==> config.mk <==
export PLATFORM = asap7
export DESIGN_NAME = cic_decimator
export DESIGN_NICKNAME = d
export VERILOG_FILES = /design/src/rtl/cic_decimator.sv
export SDC_FILE = /design/constraint.sdc
export NUM_CORES = 1
export LEC_CHECK = 0
export BUFFER_PORTS_ARGS = -buffer_cell BUFx2_ASAP7_75t_R
export CAP_MARGIN = 20
export CORE_AREA = 1.5 1.5 11.5 19.1
export CORNER = BC
export CTS_CLUSTER_DIAMETER = 30
export DETAILED_ROUTE_END_ITERATION = 8
export DIE_AREA = 0 0 13 20.6
export HOLD_SLACK_MARGIN = 2.0
export PLACE_DENSITY = 0.8
export SLEW_MARGIN = 20
export SYNTH_ARGS = -nofsm -noshare
export SYNTH_HDL_FRONTEND = slang
export SYNTH_SLANG_ARGS = --single-unit
==> constraint.sdc <==
# times in ps, capacitances in fF
create_clock -name clk -period 392 [get_ports clk]
set_input_delay 39.2 -clock clk [delete_from_list [all_inputs] [get_ports clk]]
set_output_delay 39.2 -clock clk [all_outputs]
set_load 0.5 [all_outputs]
==> src/rtl/cic_decimator.sv <==
// -----------------------------------------------------------------------------
// cic_decimator
//
// CIC decimation filter with N integrator stages, N comb stages and a
// run-time decimation factor R of 1, 2, 4, 8 or 16. It takes one signed
// sample per valid_in cycle. The comb output is normalised by the DC gain
// (R*Q)^N, which is always a power of two, using round-half-up. The result is
// then saturated back to the input sample format.
//
// Ports
//   clk         rising-edge clock for all state
//   rst         synchronous, active-high reset
//   valid_in    cic_in carries a sample this cycle
//   dec_factor  decimation factor R (1, 2, 4, 8, 16; anything else acts as 1)
//   cic_in      signed input sample, DATA_WIDTH bits, DATA_FRAC fractional
//   cic_out     decimated, normalised output; holds between strobes
//   valid_out   one-cycle strobe per decimated sample
//   overflow    positive saturation on this output (valid_out cycle only)
//   underflow   negative saturation on this output (valid_out cycle only)
//
// Latency from the valid_in cycle of a decimation-point sample to valid_out
// is 2N+1 cycles: N integrator registers, N comb registers and one output
// register.
// -----------------------------------------------------------------------------
module cic_decimator #(
  parameter  int DATA_WIDTH = 16,
  parameter  int DATA_FRAC  = 15,
  parameter  int Q          = 1,
  parameter  int N          = 1,
  localparam int MAX_DEC    = 16,
  localparam int DEC_WIDTH  = $clog2(MAX_DEC)
) (
  input  logic                         clk,
  input  logic                         rst,
  input  logic                         valid_in,
  input  logic [DEC_WIDTH:0]           dec_factor,
  input  logic signed [DATA_WIDTH-1:0] cic_in,
  output logic signed [DATA_WIDTH-1:0] cic_out,
  output logic                         valid_out,
  output logic                         overflow,
  output logic                         underflow
);

  // The accumulators are sized for the largest possible gain, (MAX_DEC*Q)^N.
  // Smaller R values simply leave headroom unused.
  localparam int ACC_W = DATA_WIDTH + N * $clog2(MAX_DEC * Q);
  // The rounding adder gets one guard bit, so adding 2^(S-1) to a full-scale
  // comb output cannot wrap.
  localparam int RW    = ACC_W + 1;
  localparam int LOG2Q = (Q == 2) ? 1 : 0;

  localparam logic signed [RW-1:0] SAT_MAX = RW'((64'sd1 <<< (DATA_WIDTH - 1)) - 64'sd1);
  localparam logic signed [RW-1:0] SAT_MIN = ~SAT_MAX;

  // Input and output share one Q-format, so the fractional width never moves
  // the binary point inside the filter. The format only has to keep a sign
  // bit, and the stage count and differential delay must be in their
  // supported ranges.
  if (DATA_FRAC >= DATA_WIDTH || N < 1 || N > 4 || (Q != 1 && Q != 2)) begin : g_unsupported_params
  end

  // ---------------------------------------------------------------------------
  // Decimation factor decode
  // ---------------------------------------------------------------------------
  logic [2:0]           w_log2r;
  logic [DEC_WIDTH-1:0] w_rm1;
  logic [4:0]           w_shift;

  always_comb begin
    w_log2r = 3'd0;
    case (dec_factor)
      5'd2:    w_log2r = 3'd1;
      5'd4:    w_log2r = 3'd2;
      5'd8:    w_log2r = 3'd3;
      5'd16:   w_log2r = 3'd4;
      default: w_log2r = 3'd0;  // 1 and every illegal code behave as R = 1
    endcase
    w_rm1   = DEC_WIDTH'((5'd1 << w_log2r) - 5'd1);
    // Normalisation shift S = N * log2(R*Q). This is at most 20, so it fits
    // in 5 bits.
    w_shift = 5'(N * (int'(w_log2r) + LOG2Q));
  end

  // ---------------------------------------------------------------------------
  // Decimation counter: the sample that arrives while the count is R-1 is
  // tagged as the decimation point. The tag then travels with that sample.
  // ---------------------------------------------------------------------------
  logic [DEC_WIDTH-1:0] r_cnt;
  logic                 w_dec_point;

  assign w_dec_point = valid_in && (r_cnt == w_rm1);

  always_ff @(posedge clk) begin
    if (rst) begin
      r_cnt <= '0;
    end else if (valid_in) begin
      r_cnt <= w_dec_point ? '0 : r_cnt + 1'b1;
    end
  end

  // ---------------------------------------------------------------------------
  // Integrator chain. Index 0 of each bus is the chain input, and stage gi
  // drives index gi+1. Each stage registers the valid and tag bits alongside
  // its accumulator, so a sample's tag stays aligned with it.
  // ---------------------------------------------------------------------------
  logic [N:0][ACC_W-1:0] w_ix;
  logic [N:0]            w_iv;
  logic [N:0]            w_it;

  assign w_ix[0] = {{(ACC_W - DATA_WIDTH){cic_in[DATA_WIDTH-1]}}, cic_in};
  assign w_iv[0] = valid_in;
  assign w_it[0] = w_dec_point;

  genvar gi;
  for (gi = 0; gi < N; gi++) begin : g_int
    logic [ACC_W-1:0] r_acc;
    logic             r_vld;
    logic             r_tag;

    always_ff @(posedge clk) begin
      if (rst) begin
        r_acc <= '0;
        r_vld <= 1'b0;
        r_tag <= 1'b0;
      end else begin
        r_vld <= w_iv[gi];
        r_tag <= w_iv[gi] & w_it[gi];
        // Modular wrap-around is harmless. The combs difference the values
        // and recover the exact result as long as that result fits in ACC_W.
        if (w_iv[gi]) begin
          r_acc <= r_acc + w_ix[gi];
        end
      end
    end

    assign w_ix[gi+1] = r_acc;
    assign w_iv[gi+1] = r_vld;
    assign w_it[gi+1] = r_tag;
  end

  // ---------------------------------------------------------------------------
  // Comb chain, running at the decimated rate. Only tagged samples enter it.
  // Each stage subtracts the value it saw Q decimated samples earlier.
  // ---------------------------------------------------------------------------
  logic [N:0][ACC_W-1:0] w_cx;
  logic [N:0]            w_cv;

  assign w_cx[0] = w_ix[N];
  assign w_cv[0] = w_iv[N] & w_it[N];

  for (gi = 0; gi < N; gi++) begin : g_comb
    logic [ACC_W-1:0] r_diff;
    logic [ACC_W-1:0] r_dly [Q];
    logic             r_vld;

    always_ff @(posedge clk) begin
      if (rst) begin
        r_diff <= '0;
        r_vld  <= 1'b0;
        for (int k = 0; k < Q; k++) begin
          r_dly[k] <= '0;
        end
      end else begin
        r_vld <= w_cv[gi];
        if (w_cv[gi]) begin
          r_diff   <= w_cx[gi] - r_dly[Q-1];
          r_dly[0] <= w_cx[gi];
          for (int k = 1; k < Q; k++) begin
            r_dly[k] <= r_dly[k-1];
          end
        end
      end
    end

    assign w_cx[gi+1] = r_diff;
    assign w_cv[gi+1] = r_vld;
  end

  // ---------------------------------------------------------------------------
  // Gain normalisation: (comb + 2^(S-1)) >>> S, or a plain pass-through
  // when S = 0.
  // ---------------------------------------------------------------------------
  logic signed [RW-1:0] w_rnd_sum;
  logic signed [RW-1:0] w_rnd_shr;

  always_comb begin
    w_rnd_sum = {w_cx[N][ACC_W-1], w_cx[N]};
    if (w_shift != 5'd0) begin
      w_rnd_sum = w_rnd_sum + (RW'(1) << (w_shift - 5'd1));
    end
    w_rnd_shr = w_rnd_sum >>> w_shift;
  end

  // ---------------------------------------------------------------------------
  // Saturation to the output word
  // ---------------------------------------------------------------------------
  logic                  w_sat_hi;
  logic                  w_sat_lo;
  logic [DATA_WIDTH-1:0] w_sat_val;

  always_comb begin
    w_sat_hi  = 1'b0;
    w_sat_lo  = 1'b0;
    w_sat_val = w_rnd_shr[DATA_WIDTH-1:0];
    if (w_rnd_shr > SAT_MAX) begin
      w_sat_hi  = 1'b1;
      w_sat_val = SAT_MAX[DATA_WIDTH-1:0];
    end else if (w_rnd_shr < SAT_MIN) begin
      w_sat_lo  = 1'b1;
      w_sat_val = SAT_MIN[DATA_WIDTH-1:0];
    end
  end

  // ---------------------------------------------------------------------------
  // Output register. The data word holds between strobes. The flags are
  // qualified by the strobe, so they read 0 in every other cycle.
  // ---------------------------------------------------------------------------
  logic [DATA_WIDTH-1:0] r_cic_out;
  logic                  r_valid_out;
  logic                  r_overflow;
  logic                  r_underflow;

  always_ff @(posedge clk) begin
    if (rst) begin
      r_cic_out   <= '0;
      r_valid_out <= 1'b0;
      r_overflow  <= 1'b0;
      r_underflow <= 1'b0;
    end else begin
      r_valid_out <= w_cv[N];
      r_overflow  <= w_cv[N] & w_sat_hi;
      r_underflow <= w_cv[N] & w_sat_lo;
      if (w_cv[N]) begin
        r_cic_out <= w_sat_val;
      end
    end
  end

  assign cic_out   = r_cic_out;
  assign valid_out = r_valid_out;
  assign overflow  = r_overflow;
  assign underflow = r_underflow;

endmodule

Word-level counts from Yosys, hierarchy flattened
Memories as Yosys holds them, arrays and structs flattened.
Index checks and enable logic that the tools add are counted.
- output and inout bits: 19
- memories kept: 1
- flip-flop bits (word level): 66
- input port bits: 24
- logic and storage cells: 49
- memory bits (writable): 20
- memory list (name ; depth ; bits a word ; read ports ; clocked after Yosys merged registers in ; wr ports ; RTL line ; source):
    g_comb[0].r_dly ; 1 ; 20 ; 1 ; 0 ; 1 ; 153 ; logic [ACC_W-1:0] r_dly [Q];
- reduce and logical (&&, ||, !) cells: 3
- order comparisons: 2
- bitwise operators: 4
- shift-type cells: 3
- equality and inequality tests: 5
- add/sub/neg operators: 6
- mux-type cells: 15
- operator list (cell ; count):
    $mux W16 ; 2
    $add A20 B21 Y21 ; 1
    $gt A21 B16 Y1 const B ; 1
    $lt A21 B16 Y1 const B ; 1
    $mux W21 ; 1
    $shl A1 B5 Y21 const A ; 1
    $sshr A21 B3 Y21 ; 1
    $add A20 B20 Y20 ; 1
    $mux W20 ; 1
    $reduce_or A20 Y1 ; 1
    $sub A20 B20 Y20 ; 1
    $pmux W3 S4 ; 1
    $mux W1 ; 9
    $eq A5 B2 Y1 const B ; 1
    $eq A5 B3 Y1 const B ; 1
    $eq A5 B4 Y1 const B ; 1
    $eq A5 B5 Y1 const B ; 1
    $reduce_bool A5 Y1 ; 1
    $add A4 B1 Y4 const B ; 1
    $and A1 B1 Y1 ; 4
    $eq A4 B4 Y1 ; 1
    $mux W4 ; 1
    $shl A1 B3 Y4 const A ; 1
    $sub A3 B1 Y4 const B ; 1
    other kinds (2) ; 2

Longest topological paths before layout
Gate-level depths: netlist of run 1.
- depth after elaboration: 11
- mapped depth: 14
- depth with buffers taken out: 14

Worst setup path before layout of run 1
OpenSTA, ideal clock, no wires.
- kind: reg-to-reg
- from: register g_comb[0].r_diff[12]
- to: register r_cic_out[3], in the netlist cic_out[3]
- arrival: 333.6 ps
- stages on the path, launching flop included: 14
- clock period less this slack: 348.8 ps
- data required time: 376.7 ps
- path buffers: 2
- path slack: 43.2 ps
- library setup time: 15.3 ps
- cells stage by stage: DFFHQNx1 > BUFx6f > OR5x1 > OR4x1 > OR4x1 > OA211x2 > OR3x1 > OA211x2 > AO221x2 > AO21x2 > NAND3x2 > AND3x1 > BUFx6f > AO221x2
- longest elaborated chain between the ends: 6
- elaborated cells on any way between the ends: 7
- classes of those cells: add/sub: 1; order compare: 2; shift: 1; mux: 3
- ends and longest elaborated chain (element ; RTL line ; source):
    start: declaration ; 152 ; logic [ACC_W-1:0] r_diff;
    start signal: assignment ; 166 ; r_diff <= w_cx[gi] - r_dly[Q-1];
    $add A20 B21 Y21 ; 189 ; w_rnd_sum = w_rnd_sum + (RW'(1) << (w_shift - 5'd1));
    $mux W21 (*) ; 188 ; if (w_shift != 5'd0) begin
    $sshr A21 B3 Y21 (*) ; 191 ; w_rnd_shr = w_rnd_sum >>> w_shift;
    $lt A21 B16 Y1 ; 208 ; end else if (w_rnd_shr < SAT_MIN) begin
    $mux W16 ; 208 ;
    $mux W16 (*) ; 205 ; if (w_rnd_shr > SAT_MAX) begin
    end signal: assignment ; 234 ; r_cic_out <= w_sat_val;
    end: declaration ; 218 ; logic [DATA_WIDTH-1:0] r_cic_out;
Every way passes the cells marked *; elsewhere a longest branch is shown, timed or not.
A chain may end at the register's enable or synchronous reset.

Worst setup path in the final report of run 1
- from: register g_comb[0].r_diff[10]
- to: register r_cic_out[2], in the netlist cic_out[2]
The elaborated chain is that of the path after synthesis.

==> out/metrics.yaml, run 1 <==
setup_ws_ps: 28.69
drtPass1Iterations: 4
min_period_over_period_pct: 92.68
reg2reg_to: "cic_out[2]"
tightest_slew_ps: 158.7
top_level_ports: 43
synth-seq-cells: 86
rows: 64
cts.sinks: 86
start_util_pct: 59.65
leakagePower_nw: 72.75
run_status: "complete, no violations"
cp_data_arrival_time_ps: 404
die_h_um: 20.60
finalHoldViolations: 0
finalClockSkew_ps: 5.109
cts_setup_buffers: 0
netlist_area_um2: 102.4
pre_cts_ws_ps: 23.27
totalWireLength_um: 1984
final_cell_area_um2: 108.3
maxSlewViolCount: 0
mostFrequentLayoutCell: "INVx1"
cts_tree: "built"
die_area_um2: 267.8
rsz0062_at_grt: "false"
min_path_type: "input port to flop"
whs_endpoint: "g_int[0].r_acc[4]"
insertion_delay_ps: 51
cts_root_buf: "BUFx4"
r2r_setup_slack_ps: 29
vdd_ir_drop_max_mv: 4.453
areaGrowthSynthToFinish_pct: 5.709
worstSetupPathType: "flop to flop"
antenna_left: 0
grt_overflow: 0
worstPathRequired_ps: 433
whs_path_depth: 2
clock.fmax_ghz: 2.752
drt_iter0_drc: 233
synth_nets: 858
final_cell_mix: "93 x INVx1, 86 x DFFHQNx1, 57 x XNOR2x2, 53 x AO21x1, 52 x NAND2x1"
hold_buffers: 0
grt_usage_pct: 8.900
post_dp_cell_area_um2: 106.1
via_per_inst: 7.589
grt_pass1_wl_um: 3187
cap_viol_max_count: 0
core_um2: 171.7
setup_violations: 0
start_kind: "flop"
synth_seq_area_share_pct: 24.49
cts_made_buffers: 9
synth_top_flop_cell: "DFFHQNx1"
post-route-drc-count: 0
ys_async_sr_fraction_pct: 0
die_w_um: 13
ys_types: 42
fin_crit_ps: 363.3
vias: 7399
io_buffers: 42
wl_per_cell_um: 2.035
hpwl_um: 1577
ctsHtreeMaxLevel: 3
tns_ps: 0
synthCells: 832
finalPower_mw: 0.9690
grt_max_degree: 32
powerDensity_nw_per_um2: 8951
cts.path.max_buffers: 2
gp_congestion: 0.5793
hp-start: "rst"
reg2reg_from: "g_comb[0].r_diff[10]"
endpoint_kind: "flop"
cts.clk_slew.worst_paths_ps: 24
cp_max_fo: 8
ys_warn_count: 1
slew_headroom_pct: 50.41
r2r_cells: 11
cts_resized: 0
drive_gt1_share_pct: 36.36
antenna_cells: 0
synth.avg_cell_area_um2: 0.1231
nNetsFinal: 868
grt_pass1_vias: 7214
-- synth_stat cells (all sizes together) (28+ instances only) --
| library cell | n | area, um2 |
|---|---|---|
| AO221 | 28 | 4.199 |
| NAND2 | 52 | 4.549 |
| AND3 | 35 | 3.062 |
| OR3 | 29 | 2.537 |
| INV | 93 | 4.068 |
| BUF | 55 | 4.170 |
| AND2 | 42 | 3.674 |
| AO22 | 32 | 4.199 |
| AO21 | 54 | 4.739 |
| NOR2 | 30 | 2.624 |
| OA211 | 39 | 4.549 |
| DFFHQN | 86 | 25.08 |
| XNOR2 | 57 | 9.142 |
-- how the worst max path moves through the flow --
stage / to / slack (ps) / from / cells after the start
floorplan: cic_out[3] / 43 / g_comb[0].r_diff[12] / 13
global placement: cic_out[0] / 28 / dec_factor[0] / 12
detailed placement: cic_out[2] / 23 / dec_factor[0] / 12
CTS: cic_out[2] / 34 / g_comb[0].r_diff[10] / 11
global route: cic_out[2] / 22 / g_comb[0].r_diff[10] / 11
finish: cic_out[2] / 29 / g_comb[0].r_diff[10] / 11
-- per-layer routing --
metal	GRT usage, %	up-vias	routed length, um
M1	-	2970	-
M2	14.71	4088	604
M3	22.98	297	1222
M4	1.340	44	95
M5	2.799	0	61
M6	0	0	0
M7	0	-	0
-- power breakdown --
group          total, mW  internal, mW  switching, mW
registers          0.381         0.351         0.0304
clock network      0.249         0.120          0.128
logic              0.339         0.185          0.154
total              0.969         0.656          0.313
-- critical path: stages (launching register included) --
cell and delay, ps:
DFFHQNx1 51, OR5x1 44, OR4x1 32, OR4x1 26
OA211x2 28, OR3x1 20, OA211x2 25, AO221x2 30
AO21x2 22, NAND3x2 17, AND3x1 34, AO221x2 24
-- sequential cells by signal, summed over array words and instances, names as in the netlist, 4 cells and up --
signal and count:
g_comb.r_diff 20, r_cnt 4, g_comb.r_dly 20, cic_out 16, g_int.r_acc 20
-- final cells by class --
| type | count | area (um2) |
|---|---|---|
| Inverter | 93 | 4.068 |
| Multi-Input combinational cell | 598 | 69.09 |
| Fill cell | 925 | 63.44 |
| Tap cell | 128 | 3.732 |
| Clock inverter | 4 | 0.4082 |
| Sequential cell | 86 | 25.08 |
| Timing Repair Buffer | 54 | 4.170 |
| Clock buffer | 12 | 1.706 |
-- kinds of logic after synthesis --
kind of cell    Yosys count  share of synthesized area [%]
compound gates          264                          31.45
xor+xnor                 72                          11.28
buf+inv                 148                          8.044
flops                    86                          24.49
simple gates            241                          21.91
fa+ha+maj                21                          2.833
-- per-stage QoR --
| stage | util [%] | hold slack [ps] | std cells |
|---|---|---|---|
| 6_report | 63.05 | 10.16 | 975 |
| 5_1_grt | 63.05 | 8.505 | 975 |
| 4_1_cts | 63.05 | 8.503 | 975 |
| 3_5_place_dp | 61.82 | 37.20 | 959 |
| 3_3_place_gp | 61.82 | 36.74 | 959 |
| 2_1_floorplan | - | 35.86 | 832 |
No activity file was read; power rests on OpenSTA's default activity.
==> run 2, diff against run 1 <==
CORE_AREA = 1.5 1.5 14.7 14.9   (was 1.5 1.5 11.5 19.1)
DIE_AREA = 0 0 16.2 16.4   (was 0 0 13 20.6)
==> run 2 against run 1 <==
  * Fmax up 0.81%
  * Die area down 0.79%
  * Non-clock buffer count up 1
  * Via count about the same
  * Critical endpoint is now cic_out[1]
  * Highest routed layer unchanged
  * Clock power down 19%
  * Critical path type unchanged
  * Utilization down 1.6 points
==> out/metrics.yaml, run 2 (synthesized netlist as in run 1, its figures left out) <==
run_status: "complete, no violations"  # unchanged
core_um2: 174.3  # was 171.7 um2
cts_made_buffers: 9  # unchanged
setup_violations: 0  # unchanged
finalPower_mw: 0.9197  # was 0.9690 mW
fin_util_pct: 61.43  # was 63.05%
tightest_slew_ps: 115.6  # was 158.7 ps
finalClockSkew_ps: 3.634  # was 5.109 ps
worstSetupPathType: "flop to flop"  # unchanged
reg2reg_from: "g_comb[0].r_diff[10]"  # unchanged
min_path_type: "input port to flop"  # unchanged
rsz0062_at_grt: "false"  # unchanged
via_per_inst: 7.815  # was 7.589
die_h_um: 16.40  # was 20.60 um
io_buffers: 42  # unchanged
nNetsFinal: 869  # was 868
areaGrowthSynthToFinish_pct: 4.556  # was 5.709%
maxSlewViolCount: 0  # unchanged
cts.sinks: 86  # unchanged
cp_data_arrival_time_ps: 402  # was 404 ps
hp-start: "rst"  # unchanged
cap_viol_max_count: 0  # unchanged
crit_start: "g_comb[0].r_diff[10]"  # unchanged
gp_congestion: 0.5748  # was 0.5793
grt_usage_pct: 8.560  # was 8.900%
vdd_ir_drop_max_mv: 2.429  # was 4.453 mV
clock.fmax_ghz: 2.775  # was 2.752 GHz
placedCellCount: 930  # was 959
antenna_cells: 0  # unchanged
grt_pass1_vias: 6903  # was 7214
grt_overflow: 0  # unchanged
leakagePower_nw: 71.96  # was 72.75 nW
totalWireLength_um: 1866  # was 1984 um
cts_root_buf: "BUFx4"  # unchanged
finalHoldViolations: 0  # unchanged
fin_cells: 946  # was 975
mostFrequentLayoutCell: "INVx1"  # unchanged
cts_tree: "built"  # unchanged
drt_iter0_drc: 181  # was 233
cts.path.max_buffers: 2  # unchanged
cp_max_fo: 8  # unchanged
slew_headroom_pct: 63.86  # was 50.41%
tns_ps: 0  # unchanged
multi_input_area_um2: 69.09  # unchanged
pre_cts_ws_ps: 30.08  # was 23.27 ps
start_util_pct: 58.75  # was 59.65%
cts_setup_buffers: 0  # unchanged
worstPathRequired_ps: 434  # was 433 ps
wl_per_cell_um: 1.973  # was 2.035 um
setup_ws_ps: 31.59  # was 28.69 ps
final_cell_mix: "93 x INVx1, 86 x DFFHQNx1, 57 x XNOR2x2, 53 x AO21x1, 52 x NAND2x1"  # unchanged
hpwl_um: 1467  # was 1577 um
antenna_left: 0  # unchanged
grt_max_degree: 27  # was 32
endpoint_kind: "flop"  # unchanged
post-route-drc-count: 0  # unchanged
die_w_um: 16.20  # was 13 um
drtPass1Iterations: 4  # unchanged
powerDensity_nw_per_um2: 8589  # was 8951 nW/um2
ctsHtreeMaxLevel: 3  # unchanged
seqCellArea_um2: 25.08  # unchanged
start_kind: "flop"  # unchanged
min_period_over_period_pct: 91.94  # was 92.68%
die_area_um2: 265.7  # was 267.8 um2
wl_m2_um: 708  # was 604 um
dr_wl_m3_um: 976  # was 1222 um
cts.clk_slew.worst_paths_ps: 22  # was 24 ps
insertion_delay_ps: 50  # was 51 ps
top_regs: "g_comb.r_diff: 20 flops, g_comb.r_dly: 20 flops, g_int.r_acc: 20 flops"  # unchanged
hold_buffers: 0  # unchanged
fin_crit_ps: 360.4  # was 363.3 ps
rows: 49  # was 64
top_level_ports: 43  # unchanged
n_fill_cell: 890  # was 925
drive_gt1_share_pct: 36.44  # was 36.36%
vias: 7393  # was 7399
wl_m4_um: 146  # was 95 um
grt_pass1_wl_um: 3100  # was 3187 um
cts_resized: 0  # unchanged
==> run 2: final cells by class <==
type	instances	share of cell area (%)
clock buffer	10	0.9668
clock inverter	6	0.6944
inverter	93	3.799
multi-input combinational	598	64.53
sequential	86	23.42
tap	98	2.669
timing repair buffer	55	3.922
==> run 2: critical path, stage by stage, from the launching register on <==
cell	delay, ps
DFFHQNx1	51
OR5x1	43
OR4x1	31
OR4x1	26
OA211x2	28
OR3x1	20
OA211x2	25
AO221x2	30
AO21x2	22
NAND3x2	17
AND3x1	33
AO221x2	24
==> run 2: power by group <==
group,switching [mW],internal (mW)
logic,0.154,0.186
clock network,0.129,0.0720
registers,0.0288,0.351
total,0.311,0.608
==> run 2: stage by stage <==
| step | area [um2] | hold slack [ps] |
|---|---|---|
| after global routing | 107.1 | 6.595 |
| after global placement | 105.3 | 36.73 |
| after CTS | 107.1 | 6.241 |
| final | 107.1 | 7.393 |
| after floorplan | 102.4 | 35.86 |
| after detailed placement | 105.3 | 37.44 |
==> run 2: per-layer routing <==
| layer | track usage (%) | up-vias | part of all wire, % |
|---|---|---|---|
| M2 | 18.45 | 4031 | 38 |
| M5 | 2.081 | 0 | 1.9 |
| M1 | - | 2973 | - |
| M3 | 18.89 | 363 | 52 |
| M6 | 0 | 0 | 0 |
| M4 | 1.677 | 26 | 7.8 |
| M7 | 0 | - | 0 |
==> run 2: path summary, 6_finish.rpt <==
kind	end	slack [ps]	depth (start not counted)
worst max-delay path	cic_out[1]	32	11
worst min-delay path	g_int[0].r_acc[4]	7	2
worst max register to register	cic_out[1]	32	11
worst min register to register	g_comb[0].r_dly[0][19]	38	1
